--- src/rtl/pcie_scr_pkg.sv ---
// Shared symbol constants, block types and per-symbol rules
// for the multilane scrambler control.
package pcie_scr_pkg;

  localparam logic [7:0] COM      = 8'hBC;
  localparam logic [7:0] SKP_K    = 8'h1C;
  localparam logic [7:0] TS1_ID   = 8'h1E;
  localparam logic [7:0] TS2_ID   = 8'h2D;
  localparam logic [7:0] EIEOS_ID = 8'h00;
  localparam logic [7:0] SKP_G3   = 8'hAA;

  localparam logic [1:0] SH_OS   = 2'b10;
  localparam logic [1:0] SH_DATA = 2'b01;

  typedef enum logic [2:0] {
    BT_IDLE,
    BT_DATA,
    BT_OS_TS,
    BT_OS_EIEOS,
    BT_OS_SKP,
    BT_OS_OTHER
  } blk_t;

  function automatic blk_t os_type(
    input logic [7:0] b0
  );
    blk_t t;
    case (b0)
      TS1_ID, TS2_ID: t = BT_OS_TS;
      EIEOS_ID:       t = BT_OS_EIEOS;
      SKP_G3:         t = BT_OS_SKP;
      default:        t = BT_OS_OTHER;
    endcase
    return t;
  endfunction

  function automatic logic sym_pos_advance(
    input blk_t t
  );
    return (t != BT_IDLE) && (t != BT_OS_SKP);
  endfunction

  // TS blocks keep the identifier and the last two symbols clear
  function automatic logic sym_pos_scrambled(
    input blk_t       t,
    input logic [3:0] s
  );
    return (t == BT_DATA) ||
           ((t == BT_OS_TS) && (s >= 4'd1) && (s <= 4'd13));
  endfunction

endpackage

--- src/rtl/scr_ctrl_multilane_lane.sv ---
// One lane: symbol counter, block type, EIEOS pending
// and registered LFSR control outputs.
module scr_lane_ctrl
  import pcie_scr_pkg::*;
#(
  parameter int PB = 4
) (
  input  logic          clk,
  input  logic          rst_n,
  input  logic          gen3_i,
  input  logic          turn_off_i,
  input  logic          valid_i,
  input  logic          block_start_i,
  input  logic [1:0]    sync_header_i,
  input  logic [8*PB-1:0] data_i,
  input  logic [PB-1:0] datak_i,
  output logic          lfsr_reset_o,
  output logic [PB-1:0] advance_o,
  output logic [PB-1:0] scramble_en_o,
  output logic          block_err_o
);

  logic [3:0]    cnt_q, cnt_d;
  blk_t          type_q, type_d;
  logic          eieos_q, eieos_d;
  logic          lr_q, lr_d;
  logic          err_q, err_d;
  logic [PB-1:0] adv_q, adv_d;
  logic [PB-1:0] scr_q, scr_d;

  blk_t          dec, eff;
  logic          bad_sync, err_g3, pulse;
  logic [3:0]    base;
  logic [PB-1:0] adv_g3, scr_g3;
  logic [PB-1:0] adv_g1, scr_g1;
  logic          lr_g1;

  always_comb begin
    dec      = BT_IDLE;
    bad_sync = 1'b0;
    case (sync_header_i)
      SH_DATA: dec = BT_DATA;
      SH_OS:   dec = os_type(data_i[7:0]);
      default: bad_sync = 1'b1;
    endcase

    eff    = type_q;
    base   = cnt_q;
    err_g3 = 1'b0;
    pulse  = 1'b0;
    if (block_start_i) begin
      eff    = dec;
      base   = '0;
      err_g3 = bad_sync | (cnt_q != '0);
      pulse  = eieos_q & (dec != BT_IDLE);
    end else if (cnt_q == '0) begin
      // a live block that wrapped without a new start
      eff    = BT_IDLE;
      err_g3 = (type_q != BT_IDLE);
    end

    adv_g3 = '0;
    scr_g3 = '0;
    adv_g1 = '0;
    scr_g1 = '0;
    lr_g1  = 1'b0;
    for (int j = 0; j < PB; j++) begin
      adv_g3[j] = sym_pos_advance(eff);
      scr_g3[j] = sym_pos_scrambled(eff, base + 4'(j));
      adv_g1[j] = !(datak_i[j] &&
                    data_i[8*j +: 8] == SKP_K);
      scr_g1[j] = !datak_i[j];
      lr_g1     = lr_g1 | (datak_i[j] &&
                  data_i[8*j +: 8] == COM);
    end

    cnt_d   = cnt_q;
    type_d  = type_q;
    eieos_d = eieos_q;
    if (!gen3_i) begin
      cnt_d   = '0;
      type_d  = BT_IDLE;
      eieos_d = 1'b0;
    end else if (valid_i) begin
      cnt_d   = (eff == BT_IDLE) ? 4'd0 : base + 4'(PB);
      type_d  = eff;
      eieos_d = (eff == BT_OS_EIEOS) | (eieos_q & ~pulse);
    end

    lr_d  = 1'b0;
    err_d = 1'b0;
    adv_d = '0;
    scr_d = '0;
    if (turn_off_i) begin
      lr_d  = 1'b1;
      adv_d = '1;
    end else if (!valid_i) begin
      lr_d = 1'b0;
    end else if (!gen3_i) begin
      lr_d  = lr_g1;
      adv_d = adv_g1;
      scr_d = scr_g1;
    end else begin
      lr_d  = pulse;
      err_d = err_g3;
      adv_d = adv_g3;
      scr_d = scr_g3;
    end
  end

  always_ff @(posedge clk or negedge rst_n) begin
    if (!rst_n) begin
      cnt_q   <= '0;
      type_q  <= BT_IDLE;
      eieos_q <= 1'b0;
      lr_q    <= 1'b0;
      err_q   <= 1'b0;
      adv_q   <= '0;
      scr_q   <= '0;
    end else begin
      cnt_q   <= cnt_d;
      type_q  <= type_d;
      eieos_q <= eieos_d;
      lr_q    <= lr_d;
      err_q   <= err_d;
      adv_q   <= adv_d;
      scr_q   <= scr_d;
    end
  end

  assign lfsr_reset_o  = lr_q;
  assign block_err_o   = err_q;
  assign advance_o     = adv_q;
  assign scramble_en_o = scr_q;

endmodule

--- src/rtl/scr_ctrl_multilane.sv ---
// Per-lane scrambler/descrambler control for the PCIe MAC,
// one independent scr_lane_ctrl per lane.
module scr_ctrl_multilane
  import pcie_scr_pkg::*;
#(
  parameter int LANES      = 1,
  parameter int PIPE_BYTES = 4
) (
  input  logic                          clk,
  input  logic                          rst_n,
  input  logic [2:0]                    gen,
  input  logic                          turn_off,
  input  logic                          valid,
  input  logic [LANES-1:0]              block_start,
  input  logic [2*LANES-1:0]            sync_header,
  input  logic [8*PIPE_BYTES*LANES-1:0] data,
  input  logic [PIPE_BYTES*LANES-1:0]   datak,
  output logic [LANES-1:0]              lfsr_reset,
  output logic [PIPE_BYTES*LANES-1:0]   advance,
  output logic [PIPE_BYTES*LANES-1:0]   scramble_en,
  output logic [LANES-1:0]              block_err
);

  localparam int PB = PIPE_BYTES;

  logic gen3;
  assign gen3 = (gen >= 3'd3);

  for (genvar l = 0; l < LANES; l++) begin : g_lane
    scr_lane_ctrl #(
      .PB(PB)
    ) u_lane (
      .clk           (clk),
      .rst_n         (rst_n),
      .gen3_i        (gen3),
      .turn_off_i    (turn_off),
      .valid_i       (valid),
      .block_start_i (block_start[l]),
      .sync_header_i (sync_header[2*l +: 2]),
      .data_i        (data[8*PB*l +: 8*PB]),
      .datak_i       (datak[PB*l +: PB]),
      .lfsr_reset_o  (lfsr_reset[l]),
      .advance_o     (advance[PB*l +: PB]),
      .scramble_en_o (scramble_en[PB*l +: PB]),
      .block_err_o   (block_err[l])
    );
  end

endmodule

--- config.mk ---
export PLATFORM = ihp-sg13g2
export DESIGN_NAME = scr_ctrl_multilane
export DESIGN_NICKNAME = d
export VERILOG_FILES = /design/src/rtl/pcie_scr_pkg.sv /design/src/rtl/scr_ctrl_multilane_lane.sv /design/src/rtl/scr_ctrl_multilane.sv
export SDC_FILE = /design/constraint.sdc
export NUM_CORES = 1
export LEC_CHECK = 0
export BUFFER_PORTS_ARGS = -buffer_cell sg13g2_buf_2
export CAP_MARGIN = 20
export CORE_MARGIN = 35
export CORE_UTILIZATION = 29
export CTS_CLUSTER_DIAMETER = 120
export DETAILED_ROUTE_END_ITERATION = 6
export GPL_TIMING_DRIVEN = 0
export PLACE_DENSITY = 0.51
export SLEW_MARGIN = 5
export SYNTH_ARGS = -nofsm -noshare
export SYNTH_HDL_FRONTEND = slang
export SYNTH_SLANG_ARGS = --single-unit
--- constraint.sdc ---
create_clock -name clk -period 1.89 [get_ports clk]
set_input_delay 0.567 -clock clk [delete_from_list [all_inputs] [get_ports clk]]
set_output_delay 0.567 -clock clk [all_outputs]
set_load 0.01 [all_outputs]
==> results.md, run 1 <==
## Critical path
- 1.93 ns — Critical Path RT
- 0.36 ns — setup slack of the most critical reg-to-reg path
- g_lane[0].u_lane.cnt_q[2]$_DFFE_PN0P_ — worst r2r src
- flip-flop — type of destination of the critical path
- 7 — Crit Path Max Fanout
- input port — startpoint class of the critical path
- g_lane[0].u_lane.scramble_en_o[0]$_DFF_PN0_ — capturing point of the worst reg2reg path
- 5 — count of cells along the worst register-to-register path
- input port to flip-flop — type of the worst setup path
- 1.72 ns — data arrival time of the critical path

## Layout
- 0.284 — proportion of layout cells with a drive suffix above 1
- 2730 um2 — final std cell area, no fill
- 261 — number of nets in the layout
- 448 — filler cell count in the final layout
- 29.1% — Area Overhead vs Synth
- 0 — number of antenna cells inserted

## Routing
- 31.1 um — post-detailed-route wirelength per cell
- 6690 um — WL final
- 152 um — DR WL Metal4
- 4 — number of detailed-routing iterations run before antenna repair
- 6.11 — vias per inst
- 1,314 — vias after detailed routing
- 3320 um — DRT Metal2 WL
- 3220 um — routed length on Metal3
- 83 — starting DRC count in detailed routing
- 0 — post-route ant nets
- 0 — remaining routing DRC violations

## Placed design
- 2650 um2 — area of placed instances
- -0.00355 ns — Placement Setup Slack
- 0.550 — routability-driven placement congestion ratio
- 5840 um — placed wire-length estimate
- 54 — number of buffers added on ports

## Clocking
- buf_4 — cell chosen for the clock root
- built — TritonCTS clock tree
- 0 — Post-CTS Resized
- 0.19 ns — Worst-Skew Late Latency
- 2 — Max Root-Sink Buffers
- 0.04 ns — clock-pin slew on the worst setup and hold paths
- 5 — number of buffers added by the clock tree synthesis step
- 0 — hold buffer count at CTS
- 18 — clk sink count
- 0 — number of setup buffers added after CTS
- 2 — H-tree levels

## Global route
- 0 — sum of overflow across all layers after global routing
- Metal2 — peak-usage layer in the global routing report
- 0.0642 — GR Util Metal3
- 0 — antenna violations before repair
- 9500 um — global-route wire length before repair
- 9 — maximum number of pins on one net before global-route repair
- 0.000548 — global-route track usage on Metal4
- 0.0843 — global routing Metal2 resource utilization
- 1,343 — number of global-route vias before repair
- 0.0368 — global-route usage over all layers

## Floorplan
- 155 um — height of the die
- 56 — I/O pin cnt
- 0 — count of inserted tapcells
- 155 um — width of the die
- 24,200 um2 — area of the die
- 6740 um2 — floorplan core area
- 21 — std cell rows
- 0.314 — Initial Utilization

## Timing
- 1.67 ns — shortest period the worst path allows
- 0.828 — worst slew slack as a fraction of its limit
- 0 — Final Hold Vio Count
- 0.431 ns — transition time at the pin with the least slew margin
- false — unrepaired setup endpoints after global routing
- 0.00502 ns — Post-Route Skew
- 0.886 — share of the clock period used by the worst path
- 0 — final setup violation count
- 0.215 ns — final worst-path setup slack
- 597 MHz — max frequency
- 0 — number of max-fanout violations in the final report
- 0 — Final Max Slew Viols

## Logic synthesis
- 148 — Synth Instances
- 0.416 — area fraction of the dominant cell type after synthesis
- 14.3 um2 — Avg Synthesized Cell Area
- 26 — number of distinct library cells after synthesis
- 0.416 — sequential fraction of the synthesis area
- dfrbpq_1 (42%), nand2_1 (6.2%), a21oi_1 (6.0%) — main area contributors after synthesis
- 2120 um2 — cell area after technology mapping
- 194 — number of nets produced by synthesis
- 1 — number of warnings reported in the yosys synthesis log
- 18 — post-synthesis register bit count
- dfrbpq_1 — post-synthesis cell type with the largest combined area

## Pwr
- 314 nW/um2 — areal power density over the cells
- 1460 uV — maximum vdd ir drop
- 0.259 uW — leakage power total

## Run status
- finished, final reports clean — status

## Worst hold path
- flip-flop to flip-flop — path type of the worst min-delay path
- g_lane[0].u_lane.cnt_q[0]$_DFFE_PN0P_ — worst min-delay path endpoint
- g_lane[0].u_lane.cnt_q[0]$_DFFE_PN0P_ — source of the worst hold timing path
- 2 — Hold Path Depth

## Flow run
- 0 — max_cap viols

-- final cells by class --
class | instances | area, um2 | share of cell area
Buffer | 4 | 29.0 | 0.0106
Inverter | 5 | 27.2 | 0.00995
Timing Repair Buffer | 60 | 533 | 0.195
Sequential cell | 18 | 882 | 0.322
Clock buffer | 5 | 72.6 | 0.0265
Clock inverter | 2 | 10.9 | 0.00398
Multi-Input combinational cell | 121 | 1180 | 0.431
-- metrics by stage --
step	TNS [ns]	power, uW	instances	hold slack, ns	util
after detailed placement	-0.00355	671	208	0.308	0.393
after global routing	0	888	215	0.355	0.405
after global placement	0	664	202	0.301	0.387
final	0	858	215	0.322	0.405
after floorplan	0	599	148	0.280	-
after CTS	0	864	215	0.318	0.405
-- worst max path at each step --
stage	slack, ns	start	endpoint	depth (start not counted)
2_1_floorplan	0.30	data[1]	g_lane[0].u_lane.scramble_en_o[0]$_DFF_PN0_	6
3_3_place_gp	0.03	sync_header[1]	g_lane[0].u_lane.scramble_en_o[0]$_DFF_PN0_	7
3_5_place_dp	-0.004	sync_header[1]	g_lane[0].u_lane.scramble_en_o[0]$_DFF_PN0_	7
4_1_cts	0.20	sync_header[1]	g_lane[0].u_lane.scramble_en_o[0]$_DFF_PN0_	7
5_1_grt	0.09	sync_header[1]	g_lane[0].u_lane.scramble_en_o[1]$_DFF_PN0_	7
6_report	0.22	data[1]	g_lane[0].u_lane.scramble_en_o[0]$_DFF_PN0_	7
-- critical path, cell delays in order --
cell	delay, ns
buf_2	0.07
nor2b_1	0.12
and3_1	0.14
a21oi_1	0.08
a221oi_1	0.39
nand4_1	0.18
a221oi_1	0.17
-- cells in the final DEF, fill, tap and decap left out --
master and n:
a221oi_1 5, buf_1 10, a21oi_1 14, or3_1 1, inv_1 7, mux2_1 2
and2_1 4, nor2_2 1, nand4_1 2, or4_1 1, buf_4 5, dfrbpq_1 18
and3_1 1, a22oi_1 4, o21ai_1 8, xnor2_1 1, buf_2 54, nor4_1 7
nand3b_1 4, nand2_1 18, a21o_1 6, or2_1 1, nor2b_1 7, nor3_1 1
nor4_2 1, nand3_1 10, nand2b_1 9, nor2_1 13
-- cells in the mapped netlist --
cell,instances
a21o_1,6
a21oi_1,14
a221oi_1,5
a22oi_1,4
and2_1,4
and3_1,1
buf_1,4
dfrbpq_1,18
inv_1,5
mux2_1,2
nand2_1,18
nand2b_1,9
nand3_1,10
nand3b_1,4
nand4_1,2
nor2_1,13
nor2_2,1
nor2b_1,7
nor3_1,1
nor4_1,7
nor4_2,1
o21ai_1,8
or2_1,1
or3_1,1
or4_1,1
xnor2_1,1
-- cells by family (layout without fill, tap and decap cells) --
kind of cell / count (synthesis) / in the layout / share of synthesized area
flops: 18 / 18 / 0.416
mux: 2 / 2 / 0.0171
buf+inv: 9 / 76 / 0.0266
compound gates: 37 / 37 / 0.185
xor+xnor: 1 / 1 / 0.00686
simple gates: 81 / 81 / 0.348
-- state kept, by name (all words and copies together) (netlist names) --
name,count
g_lane.u_lane.lfsr_reset_o,1
g_lane.u_lane.block_err_o,1
g_lane.u_lane.eieos_q,1
g_lane.u_lane.cnt_q,4
g_lane.u_lane.type_q,3
g_lane.u_lane.scramble_en_o,4
g_lane.u_lane.advance_o,4
-- per-layer routing --
| metal | share of wire | vias up |
|---|---|---|
| Metal5 | 0 | - |
| Metal4 | 0.023 | 0 |
| Metal3 | 0.48 | 32 |
| Metal2 | 0.50 | 602 |
| Metal1 | - | 680 |
-- power by group --
group	switching, uW	internal (uW)
clock network	93.7	100
logic	66.6	59.3
registers	6.90	531
total	167	691
Note: power is estimated with default switching activity, not from simulation.
==> inputs of run 2 (changes only) <==
--- a/config.mk
+++ b/config.mk
@@ -13,6 +13,7 @@
 export DETAILED_ROUTE_END_ITERATION = 6
 export GPL_TIMING_DRIVEN = 0
 export PLACE_DENSITY = 0.51
+export RECOVER_POWER = 50
 export SLEW_MARGIN = 5
 export SYNTH_ARGS = -nofsm -noshare
 export SYNTH_HDL_FRONTEND = slang
==> run 2 against run 1 <==
- clock power barely moved
- combinational power is essentially flat
- total power decreased by 0.44%
- highest routed layer unchanged
- count of clock-buffer cells in the layout unchanged
- critical path depth unchanged
- routed wire length fell by 0.28%
- hold slack got worse by 0.0028 ns
- cell count unchanged
==> results.md, run 2 (synthesis results as in run 1) <==
## Layout
- 28.2% — Area Overhead vs Synth
- buf_2 (43), buf_1 (21), nand2_1 (18), dfrbpq_1 (18), a21oi_1 (14) — commonest cells after routing, fill and taps aside
- 2710 um2 — final std cell area, no fill, -0.73%
- buf_2 — commonest non-fill, non-tap cell in the layout
- 261 — number of nets in the layout, unchanged
- 0 — number of antenna cells inserted, unchanged
- 0.233 — proportion of layout cells with a drive suffix above 1, -0.0512

## Placed design
- 2650 um2 — area of placed instances, unchanged
- 0.550 — routability-driven placement congestion ratio, unchanged
- 54 — number of buffers added on ports, unchanged
- 5840 um — placed wire-length estimate, unchanged

## Timing
- 0.00520 ns — Post-Route Skew, +0.000174 ns
- 0 — Final Max Slew Viols, unchanged
- 0 — number of max-fanout violations in the final report, unchanged
- 0.823 — worst slew slack as a fraction of its limit, -0.00534
- 0.892 — share of the clock period used by the worst path, +0.00630
- 0.444 ns — transition time at the pin with the least slew margin, +0.0134 ns
- 1.69 ns — shortest period the worst path allows, +0.0119 ns
- 0 — Final Hold Vio Count, unchanged
- 0 — final setup violation count, unchanged
- false — unrepaired setup endpoints after global routing
- 593 MHz — max frequency, -0.71%

## Clocking
- 2 — H-tree levels, unchanged
- 2 — Max Root-Sink Buffers, unchanged
- built — TritonCTS clock tree
- buf_4 — cell chosen for the clock root
- 5 — number of buffers added by the clock tree synthesis step, unchanged
- 0 — Post-CTS Resized, unchanged
- 0.04 ns — clock-pin slew on the worst setup and hold paths, about the same
- 0 — hold buffer count at CTS, unchanged
- 18 — clk sink count, unchanged
- 0.19 ns — Worst-Skew Late Latency, about the same
- 0 — number of setup buffers added after CTS, unchanged

## Critical path
- input port — startpoint class of the critical path
- flip-flop — type of destination of the critical path
- 7 — Crit Path Max Fanout, unchanged
- 1.93 ns — Critical Path RT, about the same
- input port to flip-flop — type of the worst setup path
- 1.73 ns — data arrival time of the critical path, about the same

## Floorplan
- 56 — I/O pin cnt, unchanged
- 155 um — width of the die, unchanged
- 6740 um2 — floorplan core area, unchanged
- 0.314 — Initial Utilization, unchanged
- 155 um — height of the die, unchanged
- 24,200 um2 — area of the die, unchanged
- 21 — std cell rows, unchanged
- 0 — count of inserted tapcells, unchanged

## Global route
- 9500 um — global-route wire length before repair, unchanged
- 0.0642 — GR Util Metal3, unchanged
- 0.0843 — global routing Metal2 resource utilization, unchanged
- 0.000548 — global-route track usage on Metal4, unchanged
- 0.0368 — global-route usage over all layers, unchanged
- 1,343 — number of global-route vias before repair, unchanged
- Metal2 — peak-usage layer in the global routing report
- 0 — sum of overflow across all layers after global routing, unchanged
- 0 — antenna violations before repair, unchanged
- 9 — maximum number of pins on one net before global-route repair, unchanged

## Routing
- 0 — post-route ant nets, unchanged
- 31.0 um — post-detailed-route wirelength per cell, -0.28%
- 83 — starting DRC count in detailed routing, unchanged
- 6.14 — vias per inst, +0.46%
- 4 — number of detailed-routing iterations run before antenna repair, unchanged
- 1,320 — vias after detailed routing, +0.46%
- 0 — remaining routing DRC violations, unchanged
- 6670 um — WL final, -0.28%

## Pwr
- 0.259 uW — leakage power total, about the same
- 1680 uV — maximum vdd ir drop, +16%
- 315 nW/um2 — areal power density over the cells, +0.29%
- 854 uW — Total Power Consumption, -0.44%

## Worst hold path
- flip-flop to flip-flop — path type of the worst min-delay path

## Flow run
- 0 — max_cap viols, unchanged

## Run status
- finished, final reports clean — status

run 2: final cells by class:
class,count,area [um2]
Clock inverter,2,10.9
Multi-Input combinational cell,121,1180
Timing Repair Buffer,60,513
Buffer,4,29.0
Inverter,5,27.2
Sequential cell,18,882
Clock buffer,5,72.6
Fill cell,453,4030
run 2: layer usage:
metal	wire length [um]	vias to the layer above	share of wire
Metal5	0	-	0
Metal3	3230	32	0.48
Metal1	-	680	-
Metal2	3290	608	0.49
Metal4	151	0	0.023
run 2: final timing paths:
| path | start | to | slack, ns | cells past startpoint |
|---|---|---|---|---|
| worst max-delay path | data[1] | g_lane[0].u_lane.scramble_en_o[0]$_DFF_PN0_ | 0.20 | 7 |
| worst min-delay path | g_lane[0].u_lane.cnt_q[0]$_DFFE_PN0P_ | g_lane[0].u_lane.cnt_q[0]$_DFFE_PN0P_ | 0.32 | 2 |
| worst max register to register | g_lane[0].u_lane.cnt_q[2]$_DFFE_PN0P_ | g_lane[0].u_lane.scramble_en_o[0]$_DFF_PN0_ | 0.35 | 5 |
| worst min register to register | g_lane[0].u_lane.cnt_q[0]$_DFFE_PN0P_ | g_lane[0].u_lane.cnt_q[0]$_DFFE_PN0P_ | 0.32 | 2 |
| max in group asynchronous | rst_n | g_lane[0].u_lane.lfsr_reset_o$_DFF_PN0_ | 0.66 | 3 |
| min in group asynchronous | rst_n | g_lane[0].u_lane.scramble_en_o[3]$_DFF_PN0_ | 0.65 | 1 |
run 2: power breakdown:
| part | total (uW) | switching, uW | internal, uW |
|---|---|---|---|
| Sequential | 538 | 6.52 | 531 |
| Clock | 194 | 93.3 | 100 |
| Combinational | 123 | 66.6 | 56.5 |
run 2: worst max-delay path, cell delays in order:
cell	delay, ns
buf_2	0.07
nor2b_1	0.12
and3_1	0.14
a21oi_1	0.08
a221oi_1	0.40
nand4_1	0.19
a221oi_1	0.17
run 2: metrics by stage:
stage / cells / hold WS, ns / util / setup TNS [ns] / setup WS (ns)
after floorplan: 148 / 0.280 / - / 0 / 0.304
after global placement: 202 / 0.301 / 0.387 / 0 / 0.0339
after detailed placement: 208 / 0.308 / 0.393 / -0.00355 / -0.00355
after CTS: 215 / 0.318 / 0.405 / 0 / 0.203
after global routing: 215 / 0.355 / 0.402 / 0 / 0.0865
final: 215 / 0.319 / 0.402 / 0 / 0.203
==> inputs of run 3 (changes only) <==
--- a/config.mk
+++ b/config.mk
@@ -14,6 +14,7 @@
 export GPL_TIMING_DRIVEN = 0
 export PLACE_DENSITY = 0.51
 export RECOVER_POWER = 50
+export SETUP_SLACK_MARGIN = 0.4
 export SLEW_MARGIN = 5
 export SYNTH_ARGS = -nofsm -noshare
 export SYNTH_HDL_FRONTEND = slang
==> run 3 against run 2 <==
- register-to-register slack improved by 0.15 ns
- global-route usage decreased by 0.077 points
- sequential power about the same
- clock skew increased by 0.0051 ns
- hold slack improved by 0.0025 ns
- worst setup slack improved by 0.20 ns
- fmax increased by 14%
- total power increased by 1.4%
- combinational power increased by 11%
==> results.md, run 3 (synthesis results as in run 1) <==
## Run status
- finished, final reports clean — status

## Critical path
- 2 — buffers plus inverters on the worst setup path, +1
- compound AO/OA/AOI/OAI gates — critical path's top delay family
- 0.50 ns — setup slack of the most critical reg-to-reg path, +0.15 ns
- g_lane[0].u_lane.scramble_en_o[0]$_DFF_PN0_ — capturing point of the worst reg2reg path
- a221oi_1 — cell with the biggest individual delay on the critical path
- g_lane[0].u_lane.cnt_q[2]$_DFFE_PN0P_ — worst r2r src
- data[1] — critical path startpoint
- 1.93 ns — Critical Path RT, about the same
- a221oi_1 — CP most frequent cell
- 7 — Crit Path Max Fanout, unchanged
- input port to flip-flop — type of the worst setup path
- buf_16 -> nor2b_2 -> a22oi_1 -> or2_1 -> a221oi_1 -> buf_2 -> nand4_1 -> a221oi_1 — CP cell instances
- 6 — count of cells along the worst register-to-register path, +1
- input port — startpoint class of the critical path
- flip-flop — type of destination of the critical path
- 1.52 ns — data arrival time of the critical path, -0.21 ns
- 0.16 ns — delay of the slowest critical-path stage, -0.24 ns

## Floorplan
- 155 um — width of the die, unchanged
- 155 um — height of the die, unchanged
- 0.314 — Initial Utilization, unchanged
- 24,200 um2 — area of the die, unchanged
- 56 — I/O pin cnt, unchanged
- 21 — std cell rows, unchanged
- 0 — count of inserted tapcells, unchanged
- 6740 um2 — floorplan core area, unchanged

## Pwr
- 700 uW — P_int, +1.8%
- 0.621 — portion of total power attributed to sequential cells, -0.008
- 0.254 uW — leakage power total, -2.2%
- 166 uW — switching pwr, -0.32%
- 0.191 — switching fraction of total power, -0.00328
- 0.158 — part of the power in combinational logic, +0.014
- 302 nW/um2 — areal power density over the cells, -4.0%
- 0.222 — clock share of power, -0.005
- 2110 uV — maximum vdd ir drop, +25%

## Layout
- 0.425 — final design utilization, +0.0226
- buf_2 (46), dfrbpq_1 (18), buf_1 (16), nand2_1 (16), a21oi_1 (14) — commonest cells after routing, fill and taps aside
- buf_2 — commonest non-fill, non-tap cell in the layout
- 2870 um2 — final std cell area, no fill, +5.6%
- 442 — filler cell count in the final layout, -2.4%
- 0.304 — proportion of layout cells with a drive suffix above 1, +0.0716
- 35.4% — Area Overhead vs Synth
- 0 — number of antenna cells inserted, unchanged
- 263 — number of nets in the layout, +0.77%

## Timing
- 0.784 — share of the clock period used by the worst path, -0.108
- 0.408 ns — final worst-path setup slack, +0.205 ns
- 0.263 ns — transition time at the pin with the least slew margin, -0.182 ns
- 1.48 ns — shortest period the worst path allows, -0.205 ns
- 0 — Final Hold Vio Count, unchanged
- 0.0103 ns — Post-Route Skew, +0.00512 ns
- 0 ns — setup TNS, unchanged
- true — unrepaired setup endpoints after global routing
- 0 — Final Max Slew Viols, unchanged
- 675 MHz — max frequency, +14%
- 0.322 ns — Hold WS, +0.00254 ns
- 0.895 — worst slew slack as a fraction of its limit, +0.0724
- 0 — number of max-fanout violations in the final report, unchanged
- 0 — final setup violation count, unchanged

## Global route
- 0 — sum of overflow across all layers after global routing, unchanged
- 1,355 — number of global-route vias before repair, +0.89%
- 9370 um — global-route wire length before repair, -1.4%
- 9 — maximum number of pins on one net before global-route repair, unchanged
- 0 — antenna violations before repair, unchanged
- 0.0360 — global-route usage over all layers, -0.000772

## Placed design
- 5690 um — placed wire-length estimate, -2.5%
- 0.571 — routability-driven placement congestion ratio, +3.8%
- 2660 um2 — area of placed instances, +0.27%
- 0.0499 ns — Placement Setup Slack, +0.0534 ns
- 54 — number of buffers added on ports, unchanged

## Worst hold path
- g_lane[0].u_lane.cnt_q[0]$_DFFE_PN0P_ — worst min-delay path endpoint
- 2 — Hold Path Depth, unchanged
- g_lane[0].u_lane.cnt_q[0]$_DFFE_PN0P_ — source of the worst hold timing path
- flip-flop to flip-flop — path type of the worst min-delay path

## Clocking
- 18 — clk sink count, unchanged
- 0.19 ns — Worst-Skew Late Latency, about the same
- 2 — Max Root-Sink Buffers, unchanged
- 0.03 ns — clock-pin slew on the worst setup and hold paths, about the same
- 5 — number of buffers added by the clock tree synthesis step, unchanged
- 2 — H-tree levels, unchanged
- buf_4 — cell chosen for the clock root
- built — TritonCTS clock tree

## Routing
- 3020 um — DRT Metal2 WL, -8.3%
- 30.2 um — post-detailed-route wirelength per cell, -2.7%
- 82 — starting DRC count in detailed routing, -1.2%
- 0 — remaining routing DRC violations, unchanged
- 6550 um — WL final, -1.8%
- 168 um — DR WL Metal4, +11%
- 1,287 — vias after detailed routing, -2.5%
- 0 — post-route ant nets, unchanged
- 4 — number of detailed-routing iterations run before antenna repair, unchanged
- 5.93 — vias per inst, -3.4%
- 3360 um — routed length on Metal3, +4.1%

## Flow run
- 0 — max_cap viols, unchanged

[run 3: cell count changes in the layout (fill, tap and decap cells not counted), sizes merged]
cell / delta
buf: +2
[run 3: what timing repair did]
| item | 4_1_cts | 5_1_grt |
|---|---|---|
| resized for setup | 2 | 12 |
| hold buffers | 0 | 0 |
| setup buffers | 1 | 1 |
| pin swaps | 1 | 5 |
| setup endpoints to repair | 12 | 6 |
[run 3: power groups by stage]
stage / combinational, uW / sequential, uW / clock (uW)
after floorplan: 53.6 / 546 / 0
after global placement: 121 / 543 / 0
after detailed placement: 127 / 544 / 0
after CTS: 129 / 538 / 198
after global routing: 150 / 538 / 213
final: 137 / 538 / 192
[run 3: worst max-delay path by stage]
stage	slack, ns	to	cells past startpoint
global placement	0.07	g_lane[0].u_lane.scramble_en_o[0]$_DFF_PN0_	7
finish	0.41	g_lane[0].u_lane.scramble_en_o[0]$_DFF_PN0_	8
floorplan	0.34	g_lane[0].u_lane.scramble_en_o[0]$_DFF_PN0_	6
CTS	0.41	g_lane[0].u_lane.scramble_en_o[0]$_DFF_PN0_	7
global route	0.37	g_lane[0].u_lane.scramble_en_o[0]$_DFF_PN0_	8
detailed placement	0.05	g_lane[0].u_lane.scramble_en_o[0]$_DFF_PN0_	7
[run 3: metal layers]
layer / part of all wire / track usage / up-vias
Metal1: - / - / 689
Metal2: 0.46 / 0.0759 / 560
Metal3: 0.51 / 0.0684 / 36
Metal4: 0.026 / 0.000183 / 2
Metal5: 0.00046 / 0 / -
[run 3: layout make-up]
cell class	count	area [um2]	area share
multi-input combinational	121	1220	0.427
sequential	18	882	0.308
timing repair buffer	62	621	0.216
clock buffer	5	72.6	0.0253
buffer	4	29.0	0.0101
inverter	5	27.2	0.00949
clock inverter	2	10.9	0.00380
[run 3: worst min-delay path: cells and delay by family (launching register included)]
kind               cells  cell delay (ns)
AOI/OAI and AO/OA      1             0.03
DFF                    1             0.21
and+or+nand+nor        1             0.05
[run 3: metrics by stage]
stage	cells	power (uW)
6_report	217	866
5_1_grt	217	901
2_1_floorplan	148	599
3_5_place_dp	208	671
4_1_cts	216	864
3_3_place_gp	202	665
